This design was run with modified .lib files in place of the original ASAP7 PDK's. Gate delays, capacitances and power were changed (see the excerpt below), so these are not the results of the original ASAP7. The PDK's .lef, .gds and wire RC files are unchanged.

**src/rtl/reg_share_arbiter_pkg.sv**
```systemverilog
//------------------------------------------------------------------------------
// Module   : reg_arb_pkg
// Purpose  : Shared types and default constants for reg_share_arbiter.
// Revision : 1.0 - initial release
//------------------------------------------------------------------------------
`default_nettype none

package reg_arb_pkg;

  // Write transaction sequencer states
  typedef enum logic [1:0] {
    IDLE  = 2'd0,
    GRANT = 2'd1,
    ACK   = 2'd2
  } state_t;

  localparam int NREQ_DEFAULT  = 4;
  localparam int WIDTH_DEFAULT = 4;
  localparam int IDW_DEFAULT   = 2;

endpackage : reg_arb_pkg

`default_nettype wire

```
**src/rtl/reg_share_arbiter_rr_picker.sv**
```systemverilog
//------------------------------------------------------------------------------
// Module   : rr_picker
// Purpose  : Combinational round-robin selector. Returns the first set request
//            bit at or above the pointer, wrapping modulo NREQ. Pointer values
//            outside 0..NREQ-1 are treated as 0.
// Revision : 1.0 - initial release
//------------------------------------------------------------------------------
`default_nettype none

module rr_picker #(
  parameter int NREQ = 4,
  parameter int IDW  = 2
) (
  input  logic [NREQ-1:0] req,
  input  logic [IDW-1:0]  ptr,
  output logic            found,
  output logic [IDW-1:0]  idx
);

  int          ptr_eff;
  int          cand;
  logic [NREQ-1:0] req_rot;

  // Scan upward from the effective pointer; first hit wins
  always_comb begin
    found   = 1'b0;
    idx     = '0;
    cand    = 0;
    req_rot = '0;
    ptr_eff = (int'(ptr) >= NREQ) ? 0 : int'(ptr);
    for (int k = 0; k < NREQ; k++) begin
      cand = ptr_eff + k;
      if (cand >= NREQ) begin
        cand = cand - NREQ;
      end
      req_rot = req >> cand;
      if (!found && req_rot[0]) begin
        found = 1'b1;
        idx   = cand[IDW-1:0];
      end
    end
  end

endmodule : rr_picker

`default_nettype wire

```
**src/rtl/reg_share_arbiter.sv**
```systemverilog
//------------------------------------------------------------------------------
// Module   : reg_share_arbiter
// Purpose  : Round-robin write controller sharing one WIDTH-bit register
//            between NREQ requesters through a grant/ack handshake.
//            Optional macro REG_ARB_OWNER_EN adds last_owner and valid outputs.
// Revision : 1.0 - initial release
//------------------------------------------------------------------------------
`default_nettype none

module reg_share_arbiter
  import reg_arb_pkg::*;
#(
  parameter int NREQ  = NREQ_DEFAULT,
  parameter int WIDTH = WIDTH_DEFAULT,
  parameter int IDW   = IDW_DEFAULT
) (
  input  logic                  clk,
  input  logic                  rst_n,
  input  logic [NREQ-1:0]       req,
  input  logic [NREQ*WIDTH-1:0] wdata,
  output logic [NREQ-1:0]       gnt,
  output logic [NREQ-1:0]       ack,
  output logic [WIDTH-1:0]      q,
  output logic                  busy
`ifdef REG_ARB_OWNER_EN
  ,
  output logic [IDW-1:0]        last_owner,
  output logic                  valid
`endif
);

  state_t            state_q, state_d;
  logic [IDW-1:0]    owner_q, owner_d;
  logic [IDW-1:0]    ptr_q, ptr_d;
  logic [WIDTH-1:0]  data_q;
  logic              run_q;
  logic              load;
  logic              pick_found;
  logic [IDW-1:0]    pick_idx;
  logic [NREQ-1:0]   owner_oh;
  logic              owner_req;

  rr_picker #(
    .NREQ (NREQ),
    .IDW  (IDW)
  ) u_rr_picker (
    .req   (req),
    .ptr   (ptr_q),
    .found (pick_found),
    .idx   (pick_idx)
  );

  assign owner_oh  = NREQ'(1) << owner_q;
  assign owner_req = |(req & owner_oh);

  // Release from reset takes effect one edge later, so arbitration starts on
  // the second edge after rst_n rises
  always_ff @(posedge clk or negedge rst_n) begin
    if (!rst_n) begin
      run_q <= 1'b0;
    end else begin
      run_q <= 1'b1;
    end
  end

  // FSM, owner and round-robin pointer registers
  always_ff @(posedge clk or negedge rst_n) begin
    if (!rst_n) begin
      state_q <= IDLE;
      owner_q <= '0;
      ptr_q   <= '0;
    end else begin
      state_q <= state_d;
      owner_q <= owner_d;
      ptr_q   <= ptr_d;
    end
  end

  // Next-state logic: pick in IDLE, commit or abort in GRANT, advance in ACK
  always_comb begin
    state_d = state_q;
    owner_d = owner_q;
    ptr_d   = ptr_q;
    load    = 1'b0;
    case (state_q)
      IDLE: begin
        if (run_q && pick_found) begin
          owner_d = pick_idx;
          state_d = GRANT;
        end
      end
      GRANT: begin
        if (owner_req) begin
          load    = 1'b1;
          state_d = ACK;
        end else begin
          // Owner withdrew: no write, pointer stays put
          state_d = IDLE;
        end
      end
      ACK: begin
        ptr_d   = (owner_q == IDW'(NREQ - 1)) ? '0 : owner_q + 1'b1;
        state_d = IDLE;
      end
      default: begin
        state_d = IDLE;
      end
    endcase
  end

  // Shared storage register; async clear discards any in-flight write
  always_ff @(posedge clk or negedge rst_n) begin
    if (!rst_n) begin
      data_q <= '0;
    end else if (load) begin
      data_q <= wdata[owner_q*WIDTH +: WIDTH];
    end
  end

`ifdef REG_ARB_OWNER_EN
  logic [IDW-1:0] last_owner_q;
  logic           valid_q;

  // Record who committed the latest write; valid is sticky until reset
  always_ff @(posedge clk or negedge rst_n) begin
    if (!rst_n) begin
      last_owner_q <= '0;
      valid_q      <= 1'b0;
    end else if (load) begin
      last_owner_q <= owner_q;
      valid_q      <= 1'b1;
    end
  end

  assign last_owner = last_owner_q;
  assign valid      = valid_q;
`endif

  assign gnt  = (state_q == GRANT) ? owner_oh : '0;
  assign ack  = (state_q == ACK)   ? owner_oh : '0;
  assign q    = data_q;
  assign busy = (state_q != IDLE);

endmodule : reg_share_arbiter

`default_nettype wire

```
**config.mk**
```make
export PLATFORM = asap7
export DESIGN_NAME = reg_share_arbiter
export DESIGN_NICKNAME = d
export VERILOG_FILES = /design/src/rtl/reg_share_arbiter_pkg.sv /design/src/rtl/reg_share_arbiter_rr_picker.sv /design/src/rtl/reg_share_arbiter.sv
export SDC_FILE = /design/constraint.sdc
export NUM_CORES = 1
export LEC_CHECK = 0
export ABC_AREA = 0
export BUFFER_PORTS_ARGS = -buffer_cell BUFx4_ASAP7_75t_R
export CORE_ASPECT_RATIO = 0.75
export CORE_UTILIZATION = 54
export CORNER = TC
export DETAILED_ROUTE_END_ITERATION = 8
export PLACE_DENSITY_LB_ADDON = 0.08
export SYNTH_ARGS = -nofsm -noshare
export SYNTH_HDL_FRONTEND = slang
export SYNTH_HIERARCHICAL = 1
export SYNTH_MINIMUM_KEEP_SIZE = 0
export SYNTH_SLANG_ARGS = --single-unit
export TC_NLDM_LIB_FILES = /design/modified/asap7sc7p5t_AO_RVT_TT_nldm_211120.lib /design/modified/asap7sc7p5t_INVBUF_RVT_TT_nldm_220122.lib /design/modified/asap7sc7p5t_OA_RVT_TT_nldm_211120.lib /design/modified/asap7sc7p5t_SIMPLE_RVT_TT_nldm_211120.lib /design/modified/asap7sc7p5t_SEQ_RVT_TT_nldm_220123.lib
```
**constraint.sdc**
```tcl
# times in ps, capacitances in fF
create_clock -name clk -period 720 [get_ports clk]
set_input_delay 216 -clock clk [delete_from_list [all_inputs] [get_ports clk]]
set_output_delay 216 -clock clk [all_outputs]
set_load 3 [all_outputs]
```
**asap7_excerpts/config.mk**
```make
# Some lines of asap7/config.mk
# The design's config.mk overrides what is set with ?=.
export DONT_USE_CELLS          = *x1p*_ASAP7* *xp*_ASAP7*
export DONT_USE_CELLS          += SDF* ICG*
export IO_PLACER_H             ?= M4
export IO_PLACER_V             ?= M5
export PLACE_DENSITY ?= 0.60
export MIN_ROUTING_LAYER       ?= M2
export MIN_CLK_ROUTING_LAYER   ?= M4
export MAX_ROUTING_LAYER       ?= M7
```
**asap7_excerpts/tech.lef**
```lef
# Some lines of asap7/lef/asap7_tech_1x_201209.lef
LAYER M1
  TYPE ROUTING ;
  DIRECTION VERTICAL ;
  PITCH 0.036 ;
  WIDTH 0.018 ;
END M1
LAYER M2
  TYPE ROUTING ;
  DIRECTION HORIZONTAL ;
  WIDTH 0.018 ;
  PITCH 0.045 0.036 ;
END M2
LAYER M3
  TYPE ROUTING ;
  DIRECTION VERTICAL ;
  PITCH 0.036 ;
  WIDTH 0.018 ;
END M3
LAYER M4
  TYPE ROUTING ;
  DIRECTION HORIZONTAL ;
  PITCH 0.048 ;
  WIDTH 0.024 ;
END M4
LAYER M5
  TYPE ROUTING ;
  DIRECTION VERTICAL ;
  PITCH 0.048 ;
  WIDTH 0.024 ;
END M5
LAYER M6
  TYPE ROUTING ;
  DIRECTION HORIZONTAL ;
  PITCH 0.064 ;
  WIDTH 0.032 ;
END M6
LAYER M7
  TYPE ROUTING ;
  DIRECTION VERTICAL ;
  PITCH 0.064 ;
  WIDTH 0.032 ;
  TYPE ROUTING ;
  DIRECTION VERTICAL ;
END M7
# Some lines of asap7/lef/asap7sc7p5t_28_R_1x_220121a.lef
SITE asap7sc7p5t
  CLASS CORE ;
  SIZE 0.054 BY 0.270 ;
END asap7sc7p5t
```
**asap7_excerpts/setRC.tcl**
```tcl
# Some lines of asap7/setRC.tcl
# kohm/um and fF/um, for estimates until the routed wires are extracted.
set_layer_rc -layer M2 -resistance 4.62311E-02 -capacitance 1.84542E-01
set_layer_rc -layer M3 -resistance 3.63251E-02 -capacitance 1.53955E-01
set_layer_rc -layer M4 -resistance 2.03083E-02 -capacitance 1.89434E-01
set_layer_rc -layer M5 -resistance 1.93005E-02 -capacitance 1.71593E-01
set_layer_rc -layer M6 -resistance 1.18619E-02 -capacitance 1.76146E-01
set_layer_rc -layer M7 -resistance 1.25311E-02 -capacitance 1.47030E-01
set_wire_rc -signal -resistance 3.23151E-02 -capacitance 1.73323E-01
set_wire_rc -clock -resistance 5.13971E-02 -capacitance 1.44549E-01
```
**asap7_excerpts/modified/cells.lib**
```liberty
/* modified .lib: these are not the original PDK's values */
/* Excerpt of the modified library that the flow read. Cells: for some kinds of gate, the type with
   the most total area after synthesis of run 1. Some cells of the worst setup path after synthesis
   of run 1 are included. Some of that path's arcs have their delay table, with only the index
   points near the path's slews and loads. The other tables are samples, cut to their first index
   points. All files have the units and conditions of the first. Other cells, attributes and tables
   are omitted. */
/* /design/modified/asap7sc7p5t_AO_RVT_TT_nldm_211120.lib (modified) */
library (asap7sc7p5t_AO_RVT_TT_nldm_211120) {
  delay_model : table_lookup;
  capacitive_load_unit (1,ff);
  leakage_power_unit : "1pW";
  time_unit : "1ps";
  voltage_unit : "1V";
  nom_voltage : 0.7;
  lu_table_template (delay_template_7x7_x1) {
    variable_1 : input_net_transition;
    variable_2 : total_output_net_capacitance;
  }
  power_lut_template (power_template_7x7_x1) {
    variable_1 : input_transition_time;
    variable_2 : total_output_net_capacitance;
  }
  cell (AO21x1_ASAP7_75t_R) {
    area : 0.08748;
    leakage_power () {
      value : 115.266;
    }
    pin (Y) {
      direction : output;
      function : "(A1 * A2) + (B)";
      timing () {
        related_pin : "A1";
        timing_sense : positive_unate;
        timing_type : combinational;
        cell_rise (delay_template_7x7_x1) {
          index_1 ("5, 10");
          index_2 ("0.72, 1.44, 2.88");
          values ( \
            "20.6991, 24.7617, 32.1441", \
            "22.0744, 26.1352, 33.5107" \
          );
        }
      }
      internal_power () {
        related_pin : "B";
        when : "(!A1 * !A2)";
        rise_power (power_template_7x7_x1) {
          index_1 ("5, 10, 20");
          index_2 ("0.72, 1.44");
          values ( \
            "0.0869219, 0.0904084", \
            "0.0833443, 0.0866338", \
            "0.079839, 0.0826113" \
          );
        }
      }
    }
    pin (A1) {
      direction : input;
      capacitance : 0.394778;
      rise_capacitance : 0.394778;
      fall_capacitance : 0.38871;
    }
    pin (A2) {
      direction : input;
      capacitance : 0.404714;
      rise_capacitance : 0.404714;
      fall_capacitance : 0.404423;
    }
    pin (B) {
      direction : input;
      capacitance : 0.405223;
      rise_capacitance : 0.400802;
      fall_capacitance : 0.405223;
    }
  }
}
/* /design/modified/asap7sc7p5t_INVBUF_RVT_TT_nldm_220122.lib (modified) */
library (asap7sc7p5t_INVBUF_RVT_TT_nldm_211120) {
  lu_table_template (delay_template_7x7_x1) {
    variable_1 : input_net_transition;
    variable_2 : total_output_net_capacitance;
  }
  cell (BUFx2_ASAP7_75t_R) {
    area : 0.0729;
    leakage_power () {
      value : 75.0343;
    }
    pin (Y) {
      direction : output;
      function : "A";
      timing () {
        related_pin : "A";
        timing_sense : positive_unate;
        timing_type : combinational;
        cell_rise (delay_template_7x7_x1) {
          index_1 ("5, 10, 20");
          index_2 ("1.44, 2.88");
          values ( \
            "23.652, 28.2827", \
            "26.1347, 30.6682", \
            "30.6466, 35.2107" \
          );
        }
      }
    }
    pin (A) {
      direction : input;
      capacitance : 0.539622;
      rise_capacitance : 0.539622;
      fall_capacitance : 0.539572;
    }
  }
  cell (INVx1_ASAP7_75t_R) {
    area : 0.04374;
    leakage_power () {
      value : 57.2979;
    }
    pin (Y) {
      direction : output;
      function : "!A";
      timing () {
        related_pin : "A";
        timing_sense : negative_unate;
        timing_type : combinational;
        cell_rise (delay_template_7x7_x1) {
          index_1 ("10, 20, 40, 80, 160");
          index_2 ("1.44, 2.88, 5.76");
          values ( \
            "15.333, 22.853, 37.9342", \
            "20.1546, 27.9373, 42.8439", \
            "27.3222, 37.2717, 52.7497", \
            "37.1228, 51.1377, 71.7019", \
            "50.5622, 70.0405, 98.6975" \
          );
        }
      }
    }
    pin (A) {
      direction : input;
      capacitance : 0.483544;
      rise_capacitance : 0.483544;
      fall_capacitance : 0.483325;
    }
  }
}
/* /design/modified/asap7sc7p5t_OA_RVT_TT_nldm_211120.lib (modified) */
library (asap7sc7p5t_OA_RVT_TT_nldm_211120) {
  lu_table_template (delay_template_7x7_x1) {
    variable_1 : input_net_transition;
    variable_2 : total_output_net_capacitance;
  }
  power_lut_template (power_template_7x7_x1) {
    variable_1 : input_transition_time;
    variable_2 : total_output_net_capacitance;
  }
  cell (OAI21x1_ASAP7_75t_R) {
    area : 0.11664;
    leakage_power () {
      value : 127.477;
    }
    pin (Y) {
      direction : output;
      function : "(!A1 * !A2) + (!B)";
      timing () {
        related_pin : "A1";
        timing_sense : negative_unate;
        timing_type : combinational;
        cell_rise (delay_template_7x7_x1) {
          index_1 ("5, 10");
          index_2 ("0.72, 1.44, 2.88");
          values ( \
            "15.0841, 19.2448, 27.5023", \
            "17.299, 21.5014, 29.811" \
          );
        }
      }
      internal_power () {
        related_pin : "B";
        when : "(!A1 * A2)";
        rise_power (power_template_7x7_x1) {
          index_1 ("5, 10, 20");
          index_2 ("0.72, 1.44");
          values ( \
            "0.278813, 0.281808", \
            "0.270692, 0.276115", \
            "0.267163, 0.268748" \
          );
        }
      }
    }
    pin (A1) {
      direction : input;
      capacitance : 0.8343;
      rise_capacitance : 0.8343;
      fall_capacitance : 0.822788;
    }
    pin (A2) {
      direction : input;
      capacitance : 0.714373;
      rise_capacitance : 0.714373;
      fall_capacitance : 0.714317;
    }
    pin (B) {
      direction : input;
      capacitance : 0.938018;
      rise_capacitance : 0.936413;
      fall_capacitance : 0.938018;
    }
  }
}
/* /design/modified/asap7sc7p5t_SIMPLE_RVT_TT_nldm_211120.lib (modified) */
library (asap7sc7p5t_SIMPLE_RVT_TT_nldm_211120) {
  lu_table_template (delay_template_7x7_x1) {
    variable_1 : input_net_transition;
    variable_2 : total_output_net_capacitance;
  }
  cell (AND2x2_ASAP7_75t_R) {
    area : 0.08748;
    leakage_power () {
      value : 149.786;
    }
    pin (Y) {
      direction : output;
      function : "(A * B)";
    }
    pin (A) {
      direction : input;
      capacitance : 0.376994;
      rise_capacitance : 0.376994;
      fall_capacitance : 0.36668;
    }
    pin (B) {
      direction : input;
      capacitance : 0.410531;
      rise_capacitance : 0.410299;
      fall_capacitance : 0.410531;
    }
  }
  cell (AND3x1_ASAP7_75t_R) {
    area : 0.08748;
    pin (Y) {
      direction : output;
      function : "(A * B * C)";
      timing () {
        related_pin : "C";
        timing_sense : positive_unate;
        timing_type : combinational;
        cell_rise (delay_template_7x7_x1) {
          index_1 ("40, 80");
          index_2 ("1.44, 2.88, 5.76");
          values ( \
            "36.038, 43.2345, 56.2861", \
            "41.0151, 48.3456, 61.6631" \
          );
        }
      }
    }
    pin (A) {
      direction : input;
      capacitance : 0.460009;
      rise_capacitance : 0.4595;
      fall_capacitance : 0.460009;
    }
    pin (B) {
      direction : input;
      capacitance : 0.431352;
      rise_capacitance : 0.431352;
      fall_capacitance : 0.422059;
    }
    pin (C) {
      direction : input;
      capacitance : 0.430786;
      rise_capacitance : 0.430786;
      fall_capacitance : 0.420636;
    }
  }
  cell (NAND2x1_ASAP7_75t_R) {
    area : 0.08748;
    leakage_power () {
      value : 77.5502;
    }
    pin (Y) {
      direction : output;
      function : "(!A) + (!B)";
      timing () {
        related_pin : "B";
        timing_sense : negative_unate;
        timing_type : combinational;
        cell_fall (delay_template_7x7_x1) {
          index_1 ("10, 20, 40");
          index_2 ("0.72, 1.44");
          values ( \
            "10.6683, 13.4596", \
            "13.3827, 17.1725", \
            "16.9038, 22.138" \
          );
        }
      }
    }
    pin (A) {
      direction : input;
      capacitance : 1.0694;
      rise_capacitance : 1.0694;
      fall_capacitance : 1.03029;
    }
    pin (B) {
      direction : input;
      capacitance : 1.06956;
      rise_capacitance : 1.06795;
      fall_capacitance : 1.06956;
    }
  }
  cell (NOR2x1_ASAP7_75t_R) {
    area : 0.08748;
    leakage_power () {
      value : 53.3408;
    }
    pin (Y) {
      direction : output;
      function : "(!A * !B)";
      timing () {
        related_pin : "A";
        timing_sense : negative_unate;
        timing_type : combinational;
        cell_rise (delay_template_7x7_x1) {
          index_1 ("5, 10, 20");
          index_2 ("0.72, 1.44, 2.88");
          values ( \
            "13.1046, 17.066, 24.8702", \
            "15.2276, 19.2204, 27.0651", \
            "18.5984, 23.0413, 30.9281" \
          );
        }
      }
    }
    pin (A) {
      direction : input;
      capacitance : 0.75102;
      rise_capacitance : 0.722807;
      fall_capacitance : 0.75102;
    }
    pin (B) {
      direction : input;
      capacitance : 0.762885;
      rise_capacitance : 0.762885;
      fall_capacitance : 0.761033;
    }
  }
  cell (OR2x2_ASAP7_75t_R) {
    area : 0.08748;
    leakage_power () {
      value : 106.632;
    }
    pin (Y) {
      direction : output;
      function : "(A) + (B)";
      timing () {
        related_pin : "A";
        timing_sense : positive_unate;
        timing_type : combinational;
        cell_rise (delay_template_7x7_x1) {
          index_1 ("5, 10");
          index_2 ("1.44, 2.88");
          values ( \
            "26.353, 31.1583", \
            "28.8658, 33.6938" \
          );
        }
      }
    }
    pin (A) {
      direction : input;
      capacitance : 0.53712;
      rise_capacitance : 0.525185;
      fall_capacitance : 0.53712;
    }
    pin (B) {
      direction : input;
      capacitance : 0.55201;
      rise_capacitance : 0.55201;
      fall_capacitance : 0.550733;
    }
  }
  cell (TIEHIx1_ASAP7_75t_R) {
    area : 0.04374;
    leakage_power () {
      value : 1.01713;
    }
    pin (H) {
      direction : output;
      function : "1";
    }
  }
  cell (XOR2x2_ASAP7_75t_R) {
    area : 0.16038;
    leakage_power () {
      value : 172.292;
    }
    pin (Y) {
      direction : output;
      function : "(A * !B) + (!A * B)";
      timing () {
        related_pin : "A";
        timing_sense : positive_unate;
        timing_type : combinational;
        when : "!B";
        cell_rise (delay_template_7x7_x1) {
          index_1 ("5, 10");
          index_2 ("1.44, 2.88");
          values ( \
            "34.492, 40.3417", \
            "36.2983, 42.1439" \
          );
        }
      }
    }
    pin (A) {
      direction : input;
      capacitance : 0.828753;
      rise_capacitance : 0.755232;
      fall_capacitance : 0.828753;
    }
    pin (B) {
      direction : input;
      capacitance : 0.874828;
      rise_capacitance : 0.874828;
      fall_capacitance : 0.867903;
    }
  }
}
/* /design/modified/asap7sc7p5t_SEQ_RVT_TT_nldm_220123.lib (modified) */
library (asap7sc7p5t_SEQ_RVT_TT_nldm_220123) {
  lu_table_template (delay_template_7x7) {
    variable_1 : input_net_transition;
    variable_2 : total_output_net_capacitance;
  }
  power_lut_template (passive_power_template_7x1) {
    variable_1 : input_transition_time;
  }
  cell (DFFASRHQNx1_ASAP7_75t_R) {
    area : 0.37908;
    leakage_power () {
      value : 158.705;
    }
    pin (QN) {
      direction : output;
      function : "IQN";
      timing () {
        related_pin : "CLK";
        timing_sense : non_unate;
        timing_type : rising_edge;
        cell_fall (delay_template_7x7) {
          index_1 ("5, 10");
          index_2 ("0.72, 1.44, 2.88");
          values ( \
            "64.349, 71.5036, 82.6758", \
            "66.4542, 73.6252, 84.8028" \
          );
        }
      }
    }
    pin (CLK) {
      direction : input;
      capacitance : 0.333287;
      rise_capacitance : 0.333287;
      fall_capacitance : 0.331989;
      internal_power () {
        when : "(!D * !RESETN * !SETN * !QN)";
        rise_power (passive_power_template_7x1) {
          index_1 ("5, 10, 20");
          values ( \
            "0.205601, 0.203363, 0.199606" \
          );
        }
      }
    }
    pin (D) {
      direction : input;
      capacitance : 0.404409;
      rise_capacitance : 0.404409;
      fall_capacitance : 0.402304;
    }
    pin (RESETN) {
      direction : input;
      capacitance : 0.532649;
      rise_capacitance : 0.532649;
      fall_capacitance : 0.530873;
    }
    pin (SETN) {
      direction : input;
      capacitance : 0.777204;
      rise_capacitance : 0.775613;
      fall_capacitance : 0.777204;
    }
    ff (IQN,IQNN) {
      clear : "!SETN";
      clocked_on : "CLK";
      next_state : "!D";
      preset : "!RESETN";
    }
  }
}
```
(results with the modified .lib)
**Word level (Yosys, flattened, before mapping)**

Cells that the tools add are included.

- Register bits after elaboration: 11
- Latch bits: 0
- Bits in writable memories: 0
- Memory bits (read-only): 0
- Input port bits: 22
- Output and inout bits: 13
- Word-level logic and storage cells: 59
- Memories: 0

- $add $sub $neg: 8
- Multipliers: 0
- Div/mod/pow operators: 0
- Magnitude comparators: 4
- Equal/unequal tests: 4
- Shifts and indexed selects: 6
- Mux-type cells: 20
- Bitwise logic cells: 1
- Reduce and logical (&&, ||, !) cells: 11

Operators with widths:

| operator | number |
|---|---|
| 32-bit two-way mux | 4 |
| 4-bit by 32-bit >> shifter with 1-bit output | 4 |
| 32-bit by 4-bit greater-or-equal comparator with 1-bit output (second input constant) | 3 |
| 32-bit by 4-bit subtractor with 32-bit output (second input constant) | 3 |
| 16-bit by 5-bit indexed part select with 4-bit output | 1 |
| 2-bit two-way mux | 7 |
| 4-bit two-way mux | 2 |
| 2-bit by 2-bit adder with 3-bit output (second input constant) | 2 |
| 1-bit two-way mux | 6 |
| 4-bit AND | 1 |
| 2-bit equality test (second input constant) | 2 |
| 1-bit logical AND | 4 |
| 2-bit case mux with 2 select lines | 1 |
| 4-bit OR reduction | 1 |
| 1-bit by 2-bit left shift with 4-bit output (first input constant) | 1 |
| 2-bit by 3-bit subtractor with 4-bit output (second input constant) | 1 |
| 2-bit by 1-bit adder with 3-bit output (second input constant) | 1 |
| 2-bit by 3-bit greater-or-equal comparator with 1-bit output (second input constant) | 1 |
| 1-bit logical NOT | 3 |
| 2-bit by 1-bit adder with 2-bit output (second input constant) | 1 |
| 2-bit by 1-bit equality test with 1-bit output (second input constant) | 1 |
| 2-bit logical NOT | 1 |
| 2-bit inequality test (second input constant) | 1 |
| 2-bit AND reduction | 1 |
| 2-bit nonzero test | 1 |

**Depth between registers and ports, before layout**

Gate-level depths: netlist of run 1.

- Word-level depth: 16
- Gate-level depth with buffers: 6
- Mapped depth without buffers: 5

**Hierarchy**

Netlist of run 1, hierarchy kept.

By module, submodules not included:

| module | instances | cells each | area each (um2) | seq. area each (um2) |
|---|---|---|---|---|
| reg_share_arbiter | 1 | 91 | 11.241 | 4.170 |
| rr_picker | 1 | 13 | 1.181 | 0.000 |

**Worst setup path after synthesis of run 1**

OpenSTA, ideal clock, no wires.

- Kind: register to output
- From: register owner_q[0]
- To: output port ack[3]
- Arrival: 209.5 ps
- Data required time: 504.0 ps
- Path slack: 294.5 ps
- Stages on the path, launching flop included: 5
- Path buffers: 0
- Cell sequence: DFFASRHQNx1 > INVx1 > AND3x1 > NAND2x1 > INVx1

- Cells in the longest elaborated chain, start to end: 2

RTL lines:

| what | RTL line | text |
|---|---|---|
| from (decl) | reg_share_arbiter.sv:33 | `logic [IDW-1:0] owner_q, owner_d;` |
| from (signal assigned) | reg_share_arbiter.sv:74 | `owner_q <= owner_d;` |
| 1-bit by 2-bit left shift with 4-bit output | reg_share_arbiter.sv:53 | `assign owner_oh = NREQ'(1) << owner_q;` |
| 4-bit two-way mux | reg_share_arbiter.sv:140 | `assign ack = (state_q == ACK) ? owner_oh : '0;` |
| to (decl) | reg_share_arbiter.sv:22 | `output logic [NREQ-1:0] ack,` |

No other way between the ends.

**Final worst setup path of run 1**

- From: register owner_q[0]
- To: output port ack[1]

Same word-level chain as after synthesis.

**The excerpt's cells in the synthesized netlist of run 1**

Cells by type:

| cell | number | area of all instances (um2) |
|---|---|---|
| DFFASRHQNx1 | 11 | 4.170 |
| AO21x1 | 12 | 1.050 |
| OAI21x1 | 8 | 0.933 |
| INVx1 | 19 | 0.831 |
| AND2x2 | 7 | 0.612 |
| NAND2x1 | 7 | 0.612 |
| OR2x2 | 4 | 0.350 |
| BUFx2 | 4 | 0.292 |
| AND3x1 | 2 | 0.175 |
| NOR2x1 | 2 | 0.175 |
| XOR2x2 | 1 | 0.160 |
| TIEHIx1 | 1 | 0.044 |
| other types (12) | 26 | 3.018 |
| total | 104 | 12.422 |

**Worst setup path after synthesis of run 1, arc by arc**

OpenSTA, ideal clock, no wires.

- Kind: register to output
- Clock arrival at the launching flip-flop: 0.0 ps

Arcs:

| cell | pins | transitions | input slew (ps) | fanout | load capacitance (fF) | cell delay (ps) |
|---|---|---|---|---|---|---|
| DFFASRHQNx1 | CLK->QN | rise->fall | 0.0 | 3 | 2.24 | 75.6 |
| INVx1 | A->Y | fall->rise | 41.2 | 9 | 5.19 | 50.2 |
| AND3x1 | C->Y | rise->rise | 68.8 | 3 | 2.28 | 43.9 |
| NAND2x1 | B->Y | rise->fall | 29.7 | 1 | 0.48 | 13.6 |
| INVx1 | A->Y | fall->rise | 15.4 | 1 | 3.00 | 26.2 |

- Arrival: 209.5 ps
- Data required time: 504.0 ps
- Path slack: 294.5 ps

(results with the modified .lib)
==> results of run 1 <==
## Yosys cell counts (2+ instances only)
| library cell | n | share of area |
|---|---|---|
| DFFASRHQNx1 | 11 | 0.34 |
| AND3x1 | 2 | 0.014 |
| OR2x2 | 4 | 0.028 |
| AND4x1 | 3 | 0.025 |
| INVx1 | 19 | 0.067 |
| AND2x2 | 7 | 0.049 |
| INVx2 | 2 | 0.0094 |
| NOR2x1 | 2 | 0.014 |
| BUFx3 | 2 | 0.014 |
| OAI21x1 | 8 | 0.075 |
| OA211x2 | 4 | 0.038 |
| BUFx2 | 4 | 0.023 |
| AOI22x1 | 3 | 0.035 |
| NAND2x1 | 7 | 0.049 |
| AO221x1 | 6 | 0.070 |
| AO21x1 | 12 | 0.085 |
## power breakdown
part / switching (mW) / internal, mW
Clock: 0.00511 / 0.00434
Combinational: 0.0354 / 0.0348
Sequential: 0.00648 / 0.0215
## through the flow
step	power (mW)	std cells	area [µm²]	utilization	setup WS, ps
after floorplan	0.0836	115	12.9	-	294
after global placement	0.0967	173	16.7	0.750	218
after detailed placement	0.0984	173	16.7	0.750	214
after CTS	0.108	177	17.0	0.761	147
after global routing	0.112	177	17.0	0.761	126
final	0.108	177	17.0	0.761	145
## cell type report
class	count	area, µm²
multi-input combinational	63	6.58
clock inverter	1	0.0437
tap	30	0.875
fill	126	5.32
tie	12	0.525
timing repair buffer	35	3.56
inverter	22	1.02
clock buffer	3	0.219
sequential	11	4.17
## sequential cells by signal, indices dropped and copies added (netlist names)
| signal | count |
|---|---|
| q | 4 |
| owner_q | 2 |
| ptr_q | 2 |
| state_q | 2 |
| run_q | 1 |
## cell families (layout without fill, tap and decap cells)
family	after synthesis	count (layout)	synth area share
compound gates	35	35	0.320
buf+inv	29	61	0.131
simple gates	27	27	0.196
flops	11	11	0.336
other cells	1	12	0.00352
xor+xnor	1	1	0.0129
## worst max path at each step
stage / start / to / slack [ps] / depth (start not counted)
2_1_floorplan: owner_q[0] / ack[3] / 294 / 4
3_3_place_gp: owner_q[0] / ack[3] / 218 / 6
3_5_place_dp: owner_q[0] / ack[1] / 214 / 5
4_1_cts: owner_q[0] / ack[3] / 147 / 6
5_1_grt: owner_q[0] / ack[3] / 126 / 6
6_report: owner_q[0] / ack[1] / 145 / 5
## per-layer routing
metal,wire (µm),vias to the layer above,global-route usage
M7,0,-,0
M6,0,0,0
M5,21,0,0.0460
M4,30,22,0.0433
M3,131,74,0.159
M2,92,526,0.146
M1,-,420,-
## critical path, cell delays in order (launching register included)
cell and delay (ps):
DFFASRHQNx1 71, BUFx3 53, INVx1 63, AND3x1 47, AND2x2 29, BUFx4 37
## cells in the final DEF (no fill, tap or decap), drive strengths merged
| cell type | synthesis | layout |
|---|---|---|
| XOR2 | 1 | 1 |
| AND2 | 7 | 7 |
| BUF | 7 | 38 |
| OA211 | 4 | 4 |
| OR2 | 4 | 4 |
| AOI22 | 3 | 3 |
| OA21 | 1 | 1 |
| OAI21 | 8 | 8 |
| AO221 | 6 | 6 |
| TIEHI | 1 | 12 |
| OR4 | 1 | 1 |
| AND3 | 3 | 3 |
| AND4 | 3 | 3 |
| INV | 22 | 23 |
| NAND2 | 7 | 7 |
| AOI21 | 1 | 1 |
| AO21 | 12 | 12 |
| DFFASRHQN | 11 | 11 |
| NOR2 | 2 | 2 |
==> results.md, run 1 <==
* Setup Buffers After CTS at 0
* Max VDD drop at 3.03 mV
* DR WL/cell at 1.56 µm
* Area Growth Syn to Fin at 36.7%
* Fin Clk Skew at 3.42 ps
* RR Startpoint: owner_q[0]
* R2R Setup Slk at 396 ps
* Number of failing hold endpoints at the final stage at 0
* Placer congestion estimate at 0.485
* Worst Hold Class: flop to flop
* Total I/O pin count at 35
* Crit-path max FO at 21
* Slew headroom at 0.709
* Ys flop type: DFFASRHQNx1
* Post-route DRC at 0
* Hold_buf cts at 0
* CP Class: flop to output pin
* RSZ-0062 raised after global routing: no
* PD cells at 6340 nW/µm²
* Asr flop ratio synth at 1.00
* ANT nets after route at 0
* Diodes inserted at 0
* Final setup TNS at 0 ps
* Worst Hold Depth at 1
* Post-Synthesis Cells at 104
* Finish-stage setup viols at 0
* Worst Reg-to-Reg Cells at 5
* PortBufs at 34
* Die height at 6.15 µm
* Vias per cell at 5.89
* Number of global-route vias before repair at 1083
* Slew @ Worst Pin at 93.1 ps
* DP Wirelength at 233 µm
* Avg Cell Area, Syn at 0.119 µm²
* Die Wd at 7.54 µm
* CTS max path bufs at 2
* Worst Min Path Start: ptr_q[0]
* Max Clk Rate at 1740 MHz
* Gr ovfl total at 0
* CP Data Required Time at 504 ps
* First-pass GRT wire length at 446 µm
* Worst r2r dst: q[1]
* Yosys reg bits at 11
* Status: complete, no violations
* Initial drt markers at 39
* Worst skew pair latency at 56 ps
* CP startpoint kind: flop
* Initial DRT Pass Iterations at 4
* H-tree levels at 1
* Post-cts resize count at 0
* Core ar. at 22.3 µm²
* Largest net degree at the start of global routing at 22
* Cell area after synthesis at 12.4 µm²
* WHS at 72.4 ps
* Cell Rows at 15
* Via count at 1042
* Initial core utilization at 0.557
* Share of layout cells above drive strength 1 at 0.401
* Max-cap viol count at 0
* Final min period at 575 ps
* Die area at 46.4 µm²
* Synth warnings at 33
* Total leakage power at 9.52 nW
* Root buffer cell: BUFx2
* Post-synth cell types at 24
* Worst path arrival time at 359 ps
* Max Slew Vio Count at 0
* GRT Total Usage at 0.0795
* Register area share after synthesis at 0.336
* CTS tree: done
* Hold Crit Endpoint: ptr_q[0]
* Critical Path Sink Type: output pin
* Clock-pin slew on the worst setup and hold paths at 23 ps
* Final net count at 170
* Final critical-path share of the clock period at 0.798
* Cts bufs inserted at 3
* TritonCTS Sinks at 11
* Detailed-route wire length at 276 µm
No activity file was read; power rests on OpenSTA's default activity.
==> run 2: changes to the inputs <==
--- a/config.mk
+++ b/config.mk
@@ -8,7 +8,7 @@
 export ABC_AREA = 0
 export BUFFER_PORTS_ARGS = -buffer_cell BUFx4_ASAP7_75t_R
 export CORE_ASPECT_RATIO = 0.75
-export CORE_UTILIZATION = 54
+export CORE_UTILIZATION = 45
 export CORNER = TC
 export DETAILED_ROUTE_END_ITERATION = 8
 export PLACE_DENSITY_LB_ADDON = 0.08
==> constraint.sdc (replaced) <==
# times in ps, capacitances in fF
create_clock -name clk -period 510 [get_ports clk]
set_input_delay 153 -clock clk [delete_from_list [all_inputs] [get_ports clk]]
set_output_delay 153 -clock clk [all_outputs]
set_load 3 [all_outputs]
(results with the modified .lib)
==> results.md, run 2 (synthesized netlist as in run 1, its figures left out) <==
* Most frequent cells in the layout: BUFx4 (34), INVx1 (20), AO21x1 (12), TIEHIx1 (12), DFFASRHQNx1 (11)
* Slew @ Worst Pin at 95.7 ps (+2.68 ps)
* PnR Total Power at 153 µW (+42%)
* R2R Setup Slk at 221 ps (-175 ps)
* Initial DRT Pass Iterations at 4 (unchanged)
* CP Data Required Time at 357 ps (-147 ps)
* Placer congestion estimate at 0.504 (+4.1%)
* PD cells at 8940 nW/µm² (+41%)
* Finish-stage setup viols at 0 (unchanged)
* DR WL/cell at 1.51 µm (-3.1%)
* Max-cap viol count at 0 (unchanged)
* Finished Layout Cells at 180 (+1.7%)
* CP top delay family: flip-flops
* RR Startpoint: owner_q[0]
* Initial drt markers at 42 (+7.7%)
* CTS tree: done
* Final net count at 171 (+0.59%)
* Combinational Power Share at 0.653 (about the same)
* CTS max path bufs at 2 (unchanged)
* Clock network fraction of design power at 0.087 (about the same)
* Vias per cell at 6.15 (+4.5%)
* TritonCTS Sinks at 11 (unchanged)
* CP Class: flop to output pin
* Cell Rows at 16 (+1)
* ANT nets after route at 0 (unchanged)
* Status: complete, no violations
* Max Clk Rate at 2140 MHz
* RSZ-0062 raised after global routing: no
* Max Slew Vio Count at 0 (unchanged)
* CP startpoint kind: flop
* Max reg flops at 4 (unchanged)
* Worst r2r dst: q[0]
* Crit-path max FO at 10 (-52%)
* Max VDD drop at 1.62 mV (-46%)
* Total I/O pin count at 35 (unchanged)
* Critical-path cell list: INVx3 -> AND3x2 -> AND2x2 -> BUFx4
* Setup Buffers After CTS at 0 (unchanged)
* DP Wirelength at 226 µm (-3.1%)
* Initial core utilization at 0.480 (-0.0771)
* Diodes inserted at 0 (unchanged)
* P_sw at 66.4 µW (+41%)
* Worst Reg-to-Reg Cells at 5 (unchanged)
* Most common cell after layout, fill and taps aside: BUFx4
* Post-route DRC at 0 (unchanged)
* Number of failing hold endpoints at the final stage at 0 (unchanged)
* Area Growth Syn to Fin at 37.9%
* Crit path from: owner_q[1]
* Clock-pin slew on the worst setup and hold paths at 24 ps (about the same)
* Cells after DPL at 176 (+1.7%)
* First-pass GRT wire length at 468 µm (+4.9%)
* Hold_buf cts at 0 (unchanged)
* Fin Clk Skew at 3.13 ps (-0.294 ps)
* Number of global-route vias before repair at 1104 (+1.9%)
* Worst Hold Class: flop to flop
* Detailed-route wire length at 272 µm (-1.4%)
* Switching Fraction at 0.433 (-0.00286)
* PortBufs at 34 (unchanged)
* Post-cts resize count at 0 (unchanged)
* Final min period at 467 ps
* Buf/Inv on CP at 2 (-1)
* Via count at 1107 (+6.2%)
* Die area at 52.8 µm² (+14%)
* Cts bufs inserted at 3 (unchanged)
* Root buffer cell: BUFx2
* H-tree levels at 1 (unchanged)
* Die Wd at 8.07 µm (+7.0%)
* Sequential power share at 0.260 (about the same)
* Total leakage power at 9.58 nW (+0.68%)
* Die height at 6.55 µm (+6.4%)
* GRT Total Usage at 0.0709 (-0.00854)
* Worst path arrival time at 314 ps (-45 ps)
* Core ar. at 25.9 µm² (+16%)
* Final critical-path share of the clock period at 0.916
* Fin util at 0.662 (-0.0998)
* Slowest cell on the critical path: DFFASRHQNx1
* Share of layout cells above drive strength 1 at 0.405 (+0.00404)
* Worst Hold Depth at 1 (unchanged)
* Worst path max stage delay at 113 ps (+42 ps)
* Crit path to: gnt[2]
* Final setup TNS at 0 ps (unchanged)
* Gr ovfl total at 0 (unchanged)
* Critical Path Sink Type: output pin
* Largest net degree at the start of global routing at 21 (-4.5%)
* Worst skew pair latency at 55 ps (about the same)
* CP Depth at 4 (-1)
* Slew headroom at 0.701 (-0.00837)
* Internal power at 86.8 µW (+43%)
==> run 2: cell types whose count changed in the layout (fill, tap and decap cells not counted) <==
cell	delta
BUFx3	+1
==> run 2: final cells by class <==
cell class                      count  area [µm²]
Inverter                           22        1.02
Fill cell                         162        8.76
Timing Repair Buffer               36        3.65
Clock buffer                        3       0.219
Multi-Input combinational cell     63        6.58
Tap cell                           32       0.933
Clock inverter                      1      0.0437
Tie cell                           12       0.525
Sequential cell                    11        4.17
==> run 2: worst min-delay path by stage <==
stage / to / slack, ps / start
after global routing: ptr_q[0] / 73 / ptr_q[0]
after floorplan: ptr_q[0] / 66 / ptr_q[0]
final: ptr_q[0] / 70 / ptr_q[0]
after CTS: ptr_q[0] / 70 / ptr_q[0]
after global placement: ptr_q[0] / 73 / ptr_q[0]
after detailed placement: ptr_q[0] / 71 / ptr_q[0]
==> run 2: worst register-to-register path, delay by kind of cell (launching register included) <==
family | cells | stage delay, ps
AO/OA/AOI/OAI | 3 | 95
buffers and inverters | 1 | 56
AND/OR/NAND/NOR | 1 | 38
flip-flops | 1 | 80
==> run 2: layer usage <==
layer	track usage	wire length [µm]	vias up
M1	-	-	422
M2	0.156	89	545
M3	0.127	123	113
M4	0.0350	40	27
M5	0.0334	19	0
M6	0	0	0
M7	0	0	-
==> run 2: stage by stage <==
step / cell area (µm²) / hold WS [ps] / worst slack, ps
global route: 17.1 / 73.1 / 29.1
global placement: 16.9 / 72.6 / 108
CTS: 17.1 / 70.3 / 42.4
finish: 17.1 / 69.9 / 42.9
detailed placement: 16.9 / 71.2 / 108
floorplan: 12.9 / 66.2 / 147
==> run 2: power by group through the flow <==
stage               Combinational [mW]  Clock (mW)  Sequential (mW)
floorplan                       0.0816           0           0.0365
global placement                0.0988           0           0.0402
detailed placement               0.100           0           0.0405
CTS                              0.100      0.0135           0.0398
global route                     0.105      0.0147           0.0408
finish                           0.100      0.0134           0.0398
==> run 3: changes to the inputs <==
--- a/config.mk
+++ b/config.mk
@@ -8,7 +8,7 @@
 export ABC_AREA = 0
 export BUFFER_PORTS_ARGS = -buffer_cell BUFx4_ASAP7_75t_R
 export CORE_ASPECT_RATIO = 0.75
-export CORE_UTILIZATION = 45
+export CORE_UTILIZATION = 42
 export CORNER = TC
 export DETAILED_ROUTE_END_ITERATION = 8
 export PLACE_DENSITY_LB_ADDON = 0.08
(results with the modified .lib)
==> results.md, run 3 (synthesized netlist as in run 1, its figures left out) <==
* Max Clk Rate at 2150 MHz (+0.28%)
* Place WS at 106 ps (-1.54 ps)
* Die Wd at 8.28 µm (+2.6%)
* Buf/Inv on CP at 2 (unchanged)
* Worst Setup Slack, final at 44.2 ps (+1.30 ps)
* Total I/O pin count at 35 (unchanged)
* Core ar. at 28.5 µm² (+10%)
* P_sw at 64.4 µW (-3.1%)
* Internal power at 85.6 µW (-1.3%)
* Share of layout cells above drive strength 1 at 0.401 (-0.00404)
* Initial core utilization at 0.436 (-0.0439)
* Final min period at 466 ps (-1.30 ps)
* First-pass GRT wire length at 394 µm (-16%)
* Detailed-route wire length at 245 µm (-9.9%)
* Status: complete, no violations
* Setup Buffers After CTS at 0 (unchanged)
* CTS max path bufs at 2 (unchanged)
* Worst path max stage delay at 112 ps (about the same)
* Worst skew pair latency at 55 ps (about the same)
* Sequential power share at 0.264 (+0.004)
* Finish-stage setup viols at 0 (unchanged)
* Worst path arrival time at 313 ps (about the same)
* Clock network fraction of design power at 0.087 (about the same)
* CP Class: flop to output pin
* Hold_buf cts at 0 (unchanged)
* CP Data Required Time at 357 ps (about the same)
* Most frequent cells in the layout: BUFx4 (34), INVx1 (20), AO21x1 (12), TIEHIx1 (12), DFFASRHQNx1 (11)
* Fin util at 0.600 (-0.0616)
* Combinational Power Share at 0.650 (-0.003)
* CP startpoint kind: flop
* Max Slew Vio Count at 0 (unchanged)
* Die area at 55.5 µm² (+5.1%)
* Critical-path cell list: INVx3 -> AND3x2 -> AND2x2 -> BUFx4
* WHS at 69.1 ps (-0.839 ps)
* ANT nets after route at 0 (unchanged)
* Gr ovfl total at 0 (unchanged)
* Largest net degree at the start of global routing at 21 (unchanged)
* Diodes inserted at 0 (unchanged)
* Finished Cell Area at 17.1 µm² (-0.17%)
* Slew @ Worst Pin at 95.2 ps (-0.480 ps)
* Final critical-path share of the clock period at 0.913 (-0.00256)
* Max VDD drop at 1.44 mV (-12%)
* Clock-pin slew on the worst setup and hold paths at 22 ps (-2 ps)
* TritonCTS Sinks at 11 (unchanged)
* Switching Fraction at 0.429 (-0.00433)
* Most common cell after layout, fill and taps aside: BUFx4
* Crit-path max FO at 10 (unchanged)
* PnR Total Power at 150 µW (-2.1%)
* Worst Hold Class: flop to flop
* Initial DRT Pass Iterations at 2 (-2)
* Post-cts resize count at 0 (unchanged)
* Max-cap viol count at 0 (unchanged)
* R2R Setup Slk at 223 ps (+3 ps)
* Slew headroom at 0.702 (+0.00150)
* Cell Rows at 17 (+1)
* Via count at 1037 (-6.3%)
* Total leakage power at 9.52 nW (-0.67%)
* Area Growth Syn to Fin at 37.7%
* CTS tree: done
* PortBufs at 34 (unchanged)
* Cts bufs inserted at 3 (unchanged)
* Initial drt markers at 24 (-43%)
* Number of global-route vias before repair at 990 (-10%)
* Finished Layout Cells at 181 (+0.56%)
* CP top delay family: flip-flops
* Root buffer cell: BUFx2
* Die height at 6.71 µm (+2.4%)
* Slowest cell on the critical path: DFFASRHQNx1
* Post-route DRC at 0 (unchanged)
* Placed instance area at 16.8 µm² (-0.17%)
* Placer congestion estimate at 0.516 (+2.4%)
* Number of failing hold endpoints at the final stage at 0 (unchanged)
* DR WL/cell at 1.35 µm (-10%)
* PD cells at 8770 nW/µm² (-1.9%)
* Final setup TNS at 0 ps (unchanged)
* DP Wirelength at 204 µm (-10%)
* Final net count at 170 (-0.58%)
* RSZ-0062 raised after global routing: no
* Vias per cell at 5.73 (-6.8%)
* Max reg flops at 4 (unchanged)
* Critical Path Sink Type: output pin
* Cells after DPL at 177 (+0.57%)
* GRT Total Usage at 0.0574 (-0.0136)
* Fin Clk Skew at 3.93 ps (+0.805 ps)
* H-tree levels at 1 (unchanged)
## run 3: cell types whose count changed in the layout (fill, tap and decap cells not counted), sizes merged
cell  change
BUF       -1
## run 3: final cells by class
cell class	count	area [µm²]
clock buffers	3	0.219
well taps	34	0.991
clock inverters	1	0.0437
repair buffers	35	3.56
tie cells	12	0.525
fillers	163	11.4
multi-input cells	63	6.58
inverters	22	1.02
flip-flops and latches	11	4.17
## run 3: path summary, 6_finish.rpt
kind | end | start | cells after the start
worst min register to register | ptr_q[0] | ptr_q[0] | 1
min in group asynchronous | owner_q[0] | rst_n | 1
worst max register to register | q[3] | owner_q[0] | 5
worst min-delay path | ptr_q[0] | ptr_q[0] | 1
max in group asynchronous | ptr_q[0] | rst_n | 1
worst max-delay path | gnt[3] | owner_q[1] | 4
## run 3: per-layer routing
layer  track usage  share of wire  wire length [µm]  vias to the layer above
M1               -              -                 -                      420
M2           0.126           0.39                96                      519
M3          0.0973           0.41               101                       76
M4          0.0332           0.13                32                       22
M5          0.0293          0.061                15                        0
M6               0              0                 0                        0
M7               0              0                 0                        -
## run 3: power groups by stage
stage          Combinational, mW  Clock [mW]  Sequential, mW
3_5_place_dp              0.0979           0          0.0403
6_report                  0.0974      0.0130          0.0395
2_1_floorplan             0.0816           0          0.0365
4_1_cts                   0.0983      0.0132          0.0396
3_3_place_gp              0.0978           0          0.0402
5_1_grt                    0.103      0.0139          0.0404
